`config.mk`:
```
export PLATFORM = ihp-sg13g2
export DESIGN_NAME = mtr_ramp_drv
export DESIGN_NICKNAME = d
export VERILOG_FILES = /design/src/rtl/mtr_pkg.sv /design/src/rtl/pwm_nonovl_ch.sv /design/src/rtl/mtr_ramp_drv.sv
export SDC_FILE = /design/constraint.sdc
export NUM_CORES = 1
export LEC_CHECK = 0
export BUFFER_PORTS_ARGS = -buffer_cell sg13g2_buf_2
export CORE_ASPECT_RATIO = 2
export CORE_UTILIZATION = 60
export CTS_CLUSTER_DIAMETER = 30
export DETAILED_ROUTE_END_ITERATION = 12
export PLACE_DENSITY_LB_ADDON = 0.25
export SETUP_SLACK_MARGIN = 0.5
export SYNTH_ARGS = -nofsm -noshare
export SYNTH_HDL_FRONTEND = slang
export SYNTH_HIERARCHICAL = 1
export SYNTH_SLANG_ARGS = --single-unit
```
`constraint.sdc`:
```
create_clock -name clk -period 3.1 [get_ports clk]
set_clock_uncertainty 0.2 [all_clocks]
set_input_delay 0.93 -clock clk [delete_from_list [all_inputs] [get_ports clk]]
set_output_delay 0.93 -clock clk [all_outputs]
set_load 0.005 [all_outputs]
```
`src/rtl/mtr_pkg.sv`:
```
// Shared definitions for the motor ramp driver.
// The package holds the duty width, the mid-scale (zero-torque) duty, the last
// counter value of a PWM period, the non-overlap channel state type and two
// helpers: speed-to-duty conversion and the per-period slew step.
package mtr_pkg;

  localparam int               PWM_W      = 11;
  localparam logic [PWM_W-1:0] DUTY_MID   = 11'h400;
  localparam logic [PWM_W-1:0] PERIOD_MAX = 11'h7FF;

  typedef enum logic [1:0] {
    LO_WAIT,
    LO,
    HI_WAIT,
    HI
  } nonovl_state_t;

  // Signed speed to offset-binary duty: adding mid-scale modulo 2^11 maps
  // -1024 -> 0, 0 -> 1024, 1023 -> 2047.
  function automatic logic [PWM_W-1:0] spd_to_duty(input logic [PWM_W-1:0] spd);
    return spd + DUTY_MID;
  endfunction

  // Move cur toward tgt by at most step. Comparisons are done one bit wider
  // so that neither cur+step nor tgt+step can wrap; the final 11-bit add or
  // subtract is only taken when it is known to stay in range.
  function automatic logic [PWM_W-1:0] slew_step(
    input logic [PWM_W-1:0] cur,
    input logic [PWM_W-1:0] tgt,
    input logic [PWM_W-1:0] step
  );
    logic [PWM_W:0] cur_w;
    logic [PWM_W:0] tgt_w;
    logic [PWM_W:0] step_w;
    cur_w  = {1'b0, cur};
    tgt_w  = {1'b0, tgt};
    step_w = {1'b0, step};
    if (tgt_w > cur_w) begin
      if (cur_w + step_w >= tgt_w) return tgt;
      else                         return cur + step;
    end else if (tgt_w < cur_w) begin
      if (tgt_w + step_w >= cur_w) return tgt;
      else                         return cur - step;
    end
    return cur;
  endfunction

endpackage

```
`src/rtl/pwm_nonovl_ch.sv`:
```
// One complementary PWM channel with non-overlap deadtime.
// The raw level (cnt < duty) drives a four-state FSM; every raw-level change
// passes through a wait state where both outputs are low for NONOVERLAP clks
// before the new side is driven. Raw pulses shorter than the deadtime never
// reach either output. en low forces the channel back to LO_WAIT (coast).
// Ports:
//   clk, rst_n  clock, asynchronous active-low reset
//   en_i        drive enable; low = both outputs low next clk
//   cnt_i       period counter
//   duty_i      applied duty
//   pwm1_o      high-side drive (registered, state == HI)
//   pwm2_o      low-side drive  (registered, state == LO)
module pwm_nonovl_ch
  import mtr_pkg::*;
#(
  parameter int NONOVERLAP = 32
) (
  input  logic             clk,
  input  logic             rst_n,
  input  logic             en_i,
  input  logic [PWM_W-1:0] cnt_i,
  input  logic [PWM_W-1:0] duty_i,
  output logic             pwm1_o,
  output logic             pwm2_o
);

  localparam logic [7:0] DT_LAST = 8'(NONOVERLAP - 1);

  nonovl_state_t state_q, state_d;
  logic [7:0]    dt_cnt_q, dt_cnt_d;
  logic          pwm1_q, pwm2_q;
  logic          raw;

  assign raw = (cnt_i < duty_i);

  always_comb begin
    state_d  = state_q;
    dt_cnt_d = dt_cnt_q;
    if (!en_i) begin
      state_d  = LO_WAIT;
      dt_cnt_d = '0;
    end else begin
      case (state_q)
        LO_WAIT: begin
          if (raw) begin
            state_d  = HI_WAIT;
            dt_cnt_d = '0;
          end else if (dt_cnt_q == DT_LAST) begin
            state_d = LO;
          end else begin
            dt_cnt_d = dt_cnt_q + 8'd1;
          end
        end
        LO: begin
          if (raw) begin
            state_d  = HI_WAIT;
            dt_cnt_d = '0;
          end
        end
        HI_WAIT: begin
          if (!raw) begin
            state_d  = LO_WAIT;
            dt_cnt_d = '0;
          end else if (dt_cnt_q == DT_LAST) begin
            state_d = HI;
          end else begin
            dt_cnt_d = dt_cnt_q + 8'd1;
          end
        end
        HI: begin
          if (!raw) begin
            state_d  = LO_WAIT;
            dt_cnt_d = '0;
          end
        end
        default: begin
          state_d  = LO_WAIT;
          dt_cnt_d = '0;
        end
      endcase
    end
  end

  // Outputs are decoded from the next state so they change on the same edge
  // as the state register and never glitch.
  always_ff @(posedge clk or negedge rst_n) begin
    if (!rst_n) begin
      state_q  <= LO_WAIT;
      dt_cnt_q <= '0;
      pwm1_q   <= 1'b0;
      pwm2_q   <= 1'b0;
    end else begin
      state_q  <= state_d;
      dt_cnt_q <= dt_cnt_d;
      pwm1_q   <= (state_d == HI);
      pwm2_q   <= (state_d == LO);
    end
  end

  assign pwm1_o = pwm1_q;
  assign pwm2_o = pwm2_q;

endmodule

```
`src/rtl/mtr_ramp_drv.sv`:
```
// Motor ramp driver: turns the heading controller's signed left/right speeds
// into slew-limited offset-binary duties and complementary H-bridge PWM.
// A free-running 11-bit counter defines a 2048-clk PWM period. On the last
// count of each period both duties step toward their targets by at most
// MAX_STEP; the new duties apply from count 0, flagged by duty_upd.
// duty_upd is a one-cycle strobe with no back-pressure: a consumer that wants
// the new duties must sample lft_duty/rght_duty in the cycle it is high.
// en low coasts: next clk all drives low, duties back to mid-scale, limiter
// frozen; en low takes priority over a period-boundary update.
// Ports:
//   clk, rst_n          clock, asynchronous active-low reset
//   en                  drive enable (low = coast)
//   lft_spd, rght_spd   signed speeds, -1024..1023
//   lftPWM1/lftPWM2     left high-/low-side drive
//   rghtPWM1/rghtPWM2   right high-/low-side drive
//   lft_duty, rght_duty currently applied duties
//   duty_upd            strobe while count == 0 after an update
module mtr_ramp_drv
  import mtr_pkg::*;
#(
  parameter int NONOVERLAP = 32,
  parameter int MAX_STEP   = 32
) (
  input  logic                    clk,
  input  logic                    rst_n,
  input  logic                    en,
  input  logic signed [PWM_W-1:0] lft_spd,
  input  logic signed [PWM_W-1:0] rght_spd,
  output logic                    lftPWM1,
  output logic                    lftPWM2,
  output logic                    rghtPWM1,
  output logic                    rghtPWM2,
  output logic        [PWM_W-1:0] lft_duty,
  output logic        [PWM_W-1:0] rght_duty,
  output logic                    duty_upd
);

  localparam logic [PWM_W-1:0] STEP = PWM_W'(MAX_STEP);

  logic [PWM_W-1:0] cnt_q;
  logic [PWM_W-1:0] lft_duty_q, lft_duty_d;
  logic [PWM_W-1:0] rght_duty_q, rght_duty_d;
  logic             duty_upd_q, duty_upd_d;
  logic             period_end;

  assign period_end = (cnt_q == PERIOD_MAX);

  always_comb begin
    lft_duty_d  = lft_duty_q;
    rght_duty_d = rght_duty_q;
    duty_upd_d  = 1'b0;
    if (!en) begin
      lft_duty_d  = DUTY_MID;
      rght_duty_d = DUTY_MID;
    end else if (period_end) begin
      lft_duty_d  = slew_step(lft_duty_q,  spd_to_duty(lft_spd),  STEP);
      rght_duty_d = slew_step(rght_duty_q, spd_to_duty(rght_spd), STEP);
      duty_upd_d  = 1'b1;
    end
  end

  // The period counter ignores en so PWM phase stays fixed across coasting.
  always_ff @(posedge clk or negedge rst_n) begin
    if (!rst_n) begin
      cnt_q       <= '0;
      lft_duty_q  <= DUTY_MID;
      rght_duty_q <= DUTY_MID;
      duty_upd_q  <= 1'b0;
    end else begin
      cnt_q       <= cnt_q + 1'b1;
      lft_duty_q  <= lft_duty_d;
      rght_duty_q <= rght_duty_d;
      duty_upd_q  <= duty_upd_d;
    end
  end

  pwm_nonovl_ch #(.NONOVERLAP(NONOVERLAP)) u_lft_ch (
    .clk    (clk),
    .rst_n  (rst_n),
    .en_i   (en),
    .cnt_i  (cnt_q),
    .duty_i (lft_duty_q),
    .pwm1_o (lftPWM1),
    .pwm2_o (lftPWM2)
  );

  pwm_nonovl_ch #(.NONOVERLAP(NONOVERLAP)) u_rght_ch (
    .clk    (clk),
    .rst_n  (rst_n),
    .en_i   (en),
    .cnt_i  (cnt_q),
    .duty_i (rght_duty_q),
    .pwm1_o (rghtPWM1),
    .pwm2_o (rghtPWM2)
  );

  assign lft_duty  = lft_duty_q;
  assign rght_duty = rght_duty_q;
  assign duty_upd  = duty_upd_q;

endmodule

```
==> flow_summary.yaml, run 1 <==
synth:
  ys_warn_count: 5
  syn_area_um2: 9200
  seq_area_frac_synth_pct: 30.9
  syn_inst: 698
  syn_nets: 723
  ys.flop_type: "dfrbpq_1"
  yosysMostFrequentCell: "nor2_1"
  synth_top_cells_by_area: "dfrbpq_1, o21ai_1, nor2_1, a221oi_1, mux2_1"
  synth_top_area_share_pct: 30.9
  avgSynthCellArea_um2: 13.2
  yosys-top-cells-count: "nor2_1, dfrbpq_1, o21ai_1"
  yosys.area.top_type: "dfrbpq_1"
  synth.distinct_cells: 39
  synth.ff_latch_count: 58
clock_tree:
  clock_latency_ns: 0.29
  cts_buffers: 17
  hold_buffers: 0
  h-tree-depth: 4
  cts_max_path_buffers: 2
  cts_root_buf: "buf_8"
  cts_num_sinks: 58
  clk_pin_slew_worst_paths_ns: 0.03
  tritoncts: "built"
final_layout:
  multi_input_area_um2: 5630
  post-route-util_pct: 71.0
  diodes: 0
  area.growth.synth_to_final_pct: 14.0
  nets: 818
  drive_above_1_share_pct: 13.6
  instances_no_fill: 797
  seq_area_um2: 2840
  fillers: 755
  design_area_um2: 10500
placement:
  place_hpwl_um: 15700
  portBuffers: 51
  gp_congestion: 0.539
  placed_cell_area_um2: 9610
  placedCellCount: 764
outcome:
  outcome: "finished, violations left"
  violations: "fanout limit"
sta:
  rsz0062_at_grt: "false"
  drv_fanout: 1
  fmax_mhz: 391
  min_period_ns: 2.56
  slew_violations: 0
  setup_viol: 0
  hold_viol: 0
  period_share_pct: 82.4
  worst_slew_pin_slew_ns: 0.483
  setup_tns_ns: 0
  holdWs_ns: 0.112
  slew_headroom_pct: 80.8
setup_path:
  slowest_stage: "a221oi_1"
  worstSetupPathType: "in -> reg"
  critPathRequiredTime_ns: 3.06
  arrival_ns: 2.51
  cp_common_cell: "buf_2"
  slowest_delay_ns: 0.20
  crit_fanout: 7
  cp_top_family: "buffers and inverters"
  critPathLaunchType: "input port"
  end_kind: "flop"
  crit_chain: "buf_2 -> buf_2 -> nand3_1 -> xnor2_1 -> a221oi_1 -> nor2b_1 -> o21ai_1 -> nand4_1 -> buf_2 -> buf_1 -> mux2_1 -> nand2_1 -> nand3_1"
  path_buf_inv: 4
floorplanning:
  dieHeight_um: 210
  die-area_um2: 25800
  core-area_um2: 14800
  taps: 0
  rows: 45
  initial_utilization_pct: 62.3
  ios: 52
  die_w_um: 123
power_and_ir_drop:
  p_leak_nw: 328
  peakVddDrop_mv: 3.21
  power_density_nw_per_um2: 303
detailed_routing:
  drc_errors: 0
  initialDrtViolationCount: 521
  antenna_left: 0
  routedWlPerCell_um: 25.5
  vias: 5558
  wl_um: 20300
  drtPass1Iterations: 5
  viasPerCell: 6.97
global_route:
  antenna_found_initial: 0
  grtUsageTotal_pct: 10.7
  grt_pass1_wl_um: 32000
  grt_max_degree: 17
  grt_overflow_total: 0
  grt_pass1_vias: 4895
hold_path:
  hold_path_class: "reg -> reg"
flow_run:
  drv_cap: 0
==> worst paths after layout <==
path                                 startpoint                     to  cells past startpoint  slack, ns
max                                 rght_spd[7]           rght_duty[7]                     13       0.54
min                        u_rght_ch/state_q[0]  u_rght_ch/dt_cnt_q[0]                      1       0.11
max reg2reg                            cnt_q[1]            lft_duty[9]                      9       0.78
min reg2reg                u_rght_ch/state_q[0]  u_rght_ch/dt_cnt_q[0]                      1       0.11
max in group asynchronous                 rst_n   u_lft_ch/dt_cnt_q[6]                      4       1.42
min in group asynchronous                 rst_n            lft_duty[4]                      1       0.70
==> what timing repair did <==
| action | in CTS | in global routing |
|---|---|---|
| setup buffers | 2 | 8 |
| gates resized for setup | 1 | 7 |
| pin swaps | 1 | 8 |
| setup endpoints to repair | 3 | 18 |
==> worst reg2reg max path, stage by stage, from the launching register on <==
cell,delay [ns]
dfrbpq_1,0.26
nand4_1,0.25
nor4_2,0.27
nand4_1,0.48
inv_2,0.11
nand2_2,0.09
nor3_2,0.23
a21o_1,0.17
a22oi_1,0.07
nand2_1,0.06
==> state kept, by name, summed over array words and instances, names as in the netlist <==
signal              count
cnt_q                  11
lft_duty               11
rght_duty              11
u_lft_ch/dt_cnt_q       8
u_rght_ch/dt_cnt_q      8
u_lft_ch/state_q        2
u_rght_ch/state_q       2
duty_upd                1
u_lft_ch/pwm1_o         1
u_lft_ch/pwm2_o         1
u_rght_ch/pwm1_o        1
u_rght_ch/pwm2_o        1
==> through the flow <==
stage               total power [W]  worst slack [ns]
floorplan                   0.00185             0.509
global placement            0.00203             0.185
detailed placement          0.00207             0.157
CTS                         0.00315             0.510
global route                0.00332             0.452
finish                      0.00318             0.544
==> logic make-up after synthesis <==
logic type             Yosys count  synth area share (%)
AO/OA/AOI/OAI                  157                  18.2
XOR/XNOR                        30                  4.73
multiplexers                    25                  4.95
flip-flops                      58                  30.9
AND/OR/NAND/NOR                335                  33.1
buffers and inverters           93                  8.14
==> cell usage in the layout (no fill, tap or decap), types with 31 or more instances in the layout <==
cell      Yosys  final
buf_2        10     62
a21oi_1      38     38
buf_1        11     49
nor2b_1      31     31
dfrbpq_1     58     58
nand2b_1     36     36
inv_1        55     61
nand2_1      56     56
o21ai_1      57     57
a221oi_1     31     31
nor2_1       68     66
==> power by group <==
| group | total, W | internal [W] | switching (W) |
|---|---|---|---|
| clock network | 0.00106 | 0.000776 | 0.000287 |
| registers | 0.00116 | 0.00111 | 0.0000510 |
| logic | 0.000956 | 0.000399 | 0.000558 |
==> area by class of cell <==
cell class,instances,share of cell area (%)
Clock inverter,6,0.311
Clock buffer,17,7.14
Multi-Input combinational cell,547,53.6
Inverter,58,3.06
Timing Repair Buffer,111,8.75
Sequential cell,58,27.1
==> layer usage <==
layer,track usage (%),wire length [um]
Metal5,0,19
Metal4,2.46,2870
Metal3,10.9,6270
Metal2,32.8,11200
Power figures use the tool's default switching activity.
==> run 2: changes to the inputs <==
Clock period 3.1 ns to 2.6 ns, I/O delays scaled along.
==> flow_summary.yaml, run 2 (synthesis gave the netlist of run 1 again) <==
outcome:
  outcome: "finished, violations left"
  violations: "fanout limit"
sta:
  holdWs_ns: 0.115
  slew_violations: 0
  setup_viol: 0
  min_period_ns: 2.28
  fmax_mhz: 438
  period_share_pct: 87.8
  setup_tns_ns: 0
  worst_slew_pin_slew_ns: 0.402
  slew_headroom_pct: 84.0
  rsz0062_at_grt: "true"
  hold_viol: 0
  drv_fanout: 1
final_layout:
  nets: 894
  post-route-util_pct: 78.8
  layout_common_cells: "buf_1, buf_2, nor2_1, inv_1, dfrbpq_1"
  drive_above_1_share_pct: 18.0
  design_area_um2: 11600
  area.growth.synth_to_final_pct: 26.6
  final_common_cell: "buf_1"
  diodes: 0
setup_path:
  crit_start: "rght_spd[6]"
  r2r_start: "rght_duty[7]"
  crit_fanout: 8
  critPathLaunchType: "input port"
  cp_common_cell: "buf_2"
  reg2regPathDepth: 12
  crit_chain: "buf_8 -> buf_2 -> nand4_1 -> buf_2 -> buf_1 -> nand3_1 -> nor2_1 -> a221oi_1 -> nand4_1 -> buf_2 -> mux2_1 -> and2_1 -> or3_1"
  worstReg2RegEnd: "rght_duty[8]"
  worstSetupPathType: "in -> reg"
  critPathRequiredTime_ns: 2.57
  slowest_stage: "nand4_1"
  arrival_ns: 2.25
  slowest_delay_ns: 0.19
  r2r_setup_slack_ns: 0.42
  endpoint: "rght_duty[8]"
  end_kind: "flop"
global_route:
  grtUsageTotal_pct: 11.7
  grt_max_degree: 17
  grt_overflow_total: 0
  antenna_found_initial: 0
  grt_pass1_vias: 5326
  grt_pass1_wl_um: 34600
clock_tree:
  cts_max_path_buffers: 2
  clk_pin_slew_worst_paths_ns: 0.03
  tritoncts: "built"
  clock_latency_ns: 0.29
  cts_root_buf: "buf_8"
  h-tree-depth: 4
  cts_num_sinks: 58
  cts_buffers: 17
floorplanning:
  core-area_um2: 14800
  die-area_um2: 25800
  initial_utilization_pct: 62.3
  dieHeight_um: 210
  taps: 0
  rows: 45
  die_w_um: 123
  ios: 52
detailed_routing:
  vias: 6051
  wl_um: 22700
  drt-metal2-wl_um: 12000
  viasPerCell: 6.93
  wl_metal3_um: 7100
  drtPass1Iterations: 5
  initialDrtViolationCount: 592
  antenna_left: 0
  metal4_length_um: 3590
  routedWlPerCell_um: 26.0
  drc_errors: 0
power_and_ir_drop:
  peakVddDrop_mv: 3.67
  finalPower_w: 0.00401
  p_leak_nw: 288
  power_density_nw_per_um2: 344
placement:
  gp_congestion: 0.504
  portBuffers: 51
  place_hpwl_um: 16900
  placed_cell_area_um2: 9900
flow_run:
  drv_cap: 0
hold_path:
  hold_path_class: "reg -> reg"
[run 2: worst min path at each step]
stage	from	to	slack [ns]	depth (start not counted)
2_1_floorplan	u_rght_ch/state_q[0]	u_rght_ch/dt_cnt_q[0]	0.08	1
3_3_place_gp	u_rght_ch/state_q[0]	u_rght_ch/dt_cnt_q[0]	0.09	1
3_5_place_dp	u_lft_ch/dt_cnt_q[0]	u_lft_ch/dt_cnt_q[0]	0.11	2
4_1_cts	u_rght_ch/state_q[0]	u_rght_ch/dt_cnt_q[0]	0.11	1
5_1_grt	u_lft_ch/dt_cnt_q[0]	u_lft_ch/dt_cnt_q[0]	0.13	2
6_report	u_lft_ch/dt_cnt_q[0]	u_lft_ch/dt_cnt_q[0]	0.11	2
[run 2: power breakdown]
part / internal [W] / total, W / switching (W)
clock: 0.000925 / 0.00126 / 0.000336
combinational: 0.000631 / 0.00137 / 0.000737
sequential: 0.00132 / 0.00138 / 0.0000626
total: 0.00287 / 0.00401 / 0.00114
[run 2: layer usage]
metal,up-vias,track usage (%),part of all wire [%]
Metal1,2834,-,-
Metal5,-,0,0.026
Metal3,467,12.4,31
Metal4,4,2.57,16
Metal2,2746,35.1,53
[run 2: worst max-delay path: cells and delay by family]
kind,cells,cell delay (ns)
AND/OR/NAND/NOR,6,0.70
multiplexers,1,0.15
AO/OA/AOI/OAI,1,0.11
buffers and inverters,5,0.52
[run 2: layout make-up]
class,count,area [um^2]
inverter,58,323
clock buffer,17,749
clock inverter,6,32.7
timing repair buffer,187,1970
fill,614,3130
sequential,58,2840
multi-input combinational,547,5730
[run 2: stage by stage]
stage / instances / worst slack (ns)
3_5_place_dp: 798 / -0.00692
4_1_cts: 854 / 0.385
5_1_grt: 873 / 0.259
3_3_place_gp: 798 / 0.0472
6_report: 873 / 0.317
2_1_floorplan: 698 / 0.170
[run 2: repair_timing]
action                                  in CTS  in global routing
hold buffers                                 0                  0
endpoints found under the hold margin        0                  0
setup buffers                               33                 19
resized for setup                           44                 32
endpoints found under the setup margin      22                 22
pin swaps                                   42                 43
==> run 3: changes to the inputs <==
Settings changed: CTS_BUF_LIST set to sg13g2_buf_8 sg13g2_buf_16, PLACE_DENSITY set to 0.83, PLACE_DENSITY_LB_ADDON 0.25 to unset.
==> flow_summary.yaml, run 3 (synthesis gave the netlist of run 1 again) <==
detailed_routing:
  drtPass1Iterations: 5
  wl_um: 22800
  routedWlPerCell_um: 26.4
  drt-metal2-wl_um: 11800
  viasPerCell: 6.98
  wl_metal3_um: 7160
  initialDrtViolationCount: 523
  drc_errors: 0
  vias: 6018
  antenna_left: 0
  metal4_length_um: 3820
final_layout:
  fillers: 632
  area.growth.synth_to_final_pct: 24.7
  seq_area_um2: 2840
  layout_common_cells: "buf_1, nor2_1, buf_2, inv_1, dfrbpq_1"
  drive_above_1_share_pct: 17.3
  final_common_cell: "buf_1"
  design_area_um2: 11500
  multi_input_area_um2: 5740
  nets: 883
  diodes: 0
global_route:
  grt_overflow_total: 0
  grt_pass1_wl_um: 34100
  grtUsageTotal_pct: 11.5
  grt_pass1_vias: 5206
  grt_max_degree: 17
  antenna_found_initial: 0
setup_path:
  crit_start: "rght_spd[7]"
  r2r_start: "rght_duty[7]"
  end_kind: "flop"
  arrival_ns: 2.33
  crit_chain: "buf_16 -> nand2b_1 -> nor2_1 -> a221oi_1 -> buf_1 -> nor2_2 -> a221oi_1 -> nand4_1 -> buf_2 -> buf_8 -> mux2_1 -> and2_1 -> or3_1"
  cp_common_cell: "a221oi_1"
  slowest_delay_ns: 0.22
  critPathLaunchType: "input port"
  worstSetupPathType: "in -> reg"
  crit_fanout: 6
  slowest_stage: "nand4_1"
  critPathRequiredTime_ns: 2.57
power_and_ir_drop:
  power_density_nw_per_um2: 341
  p_leak_nw: 295
  peakVddDrop_mv: 3.30
clock_tree:
  clk_pin_slew_worst_paths_ns: 0.03
  cts_buffers: 17
  cts_max_path_buffers: 2
  cts_root_buf: "buf_8"
  cts_num_sinks: 58
  h-tree-depth: 4
  hold_buffers: 0
  tritoncts: "built"
  clock_latency_ns: 0.29
sta:
  slew_headroom_pct: 87.9
  fin_ws_ns: 0.242
  holdWs_ns: 0.120
  rsz0062_at_grt: "true"
  fmax_mhz: 424
  drv_fanout: 1
  slew_violations: 0
  setup_viol: 0
  min_period_ns: 2.36
  hold_viol: 0
  setup_tns_ns: 0
  worst_slew_pin_slew_ns: 0.304
  period_share_pct: 90.7
outcome:
  outcome: "finished, violations left"
  violations: "fanout limit"
floorplanning:
  dieHeight_um: 210
  rows: 45
  taps: 0
  die_w_um: 123
  die-area_um2: 25800
  initial_utilization_pct: 62.3
  ios: 52
  core-area_um2: 14800
placement:
  place_hpwl_um: 16700
  dp_slack_ns: -0.0484
  gp_congestion: 0.529
  portBuffers: 51
  placed_cell_area_um2: 9870
hold_path:
  hold_path_class: "reg -> reg"
  hold_start: "u_rght_ch/state_q[0]"
flow_run:
  drv_cap: 0
==> run 3: changes by cell type in the layout (fill, tap and decap cells not counted), sizes merged <==
cell	change
buf	-11
==> run 3: stage by stage <==
stage	utilization (%)	total power, W	instances
after floorplan	-	0.00222	698
after global placement	66.8	0.00246	794
after detailed placement	66.8	0.00250	794
after CTS	75.3	0.00386	843
after global routing	77.7	0.00407	862
final	77.7	0.00391	862
==> run 3: repair_timing <==
| action | 4_1_cts | 5_1_grt |
|---|---|---|
| gates resized for setup | 33 | 29 |
| gates cloned | 0 | 0 |
| pin swaps | 31 | 36 |
| setup buffers | 26 | 19 |
| hold endpoints to repair | 0 | 0 |
| endpoints found under the setup margin | 22 | 23 |
==> run 3: critical path: cells and delay by family <==
family	cells	cell delay, ns
AND/OR/NAND/NOR	6	0.69
AO/OA/AOI/OAI	2	0.32
buffers and inverters	4	0.40
multiplexers	1	0.12
==> run 3: cell type report <==
| cell class | count | area share, % |
|---|---|---|
| Multi-Input combinational cell | 547 | 50.0 |
| Sequential cell | 58 | 24.8 |
| Timing Repair Buffer | 176 | 15.6 |
| Clock buffer | 17 | 6.53 |
| Inverter | 58 | 2.81 |
| Clock inverter | 6 | 0.285 |
==> run 3: power breakdown <==
group	switching, W	internal (W)
logic	0.000706	0.000563
registers	0.0000635	0.00132
clock network	0.000336	0.000925
==> run 3: final timing paths <==
| path | slack [ns] | end | depth (start not counted) |
|---|---|---|---|
| max | 0.24 | rght_duty[8] | 13 |
| min | 0.12 | u_rght_ch/dt_cnt_q[0] | 1 |
| max reg2reg | 0.43 | rght_duty[0] | 10 |
| min reg2reg | 0.12 | u_rght_ch/dt_cnt_q[0] | 1 |
| max in group asynchronous | 1.13 | u_rght_ch/dt_cnt_q[2] | 3 |
| min in group asynchronous | 0.54 | rght_duty[0] | 1 |
==> run 3: per-layer routing <==
| layer | vias to the layer above | track usage (%) | part of all wire (%) |
|---|---|---|---|
| Metal3 | 519 | 11.9 | 31 |
| Metal5 | - | 0 | 0.075 |
| Metal1 | 2812 | - | - |
| Metal2 | 2679 | 34.1 | 52 |
| Metal4 | 8 | 3.71 | 17 |
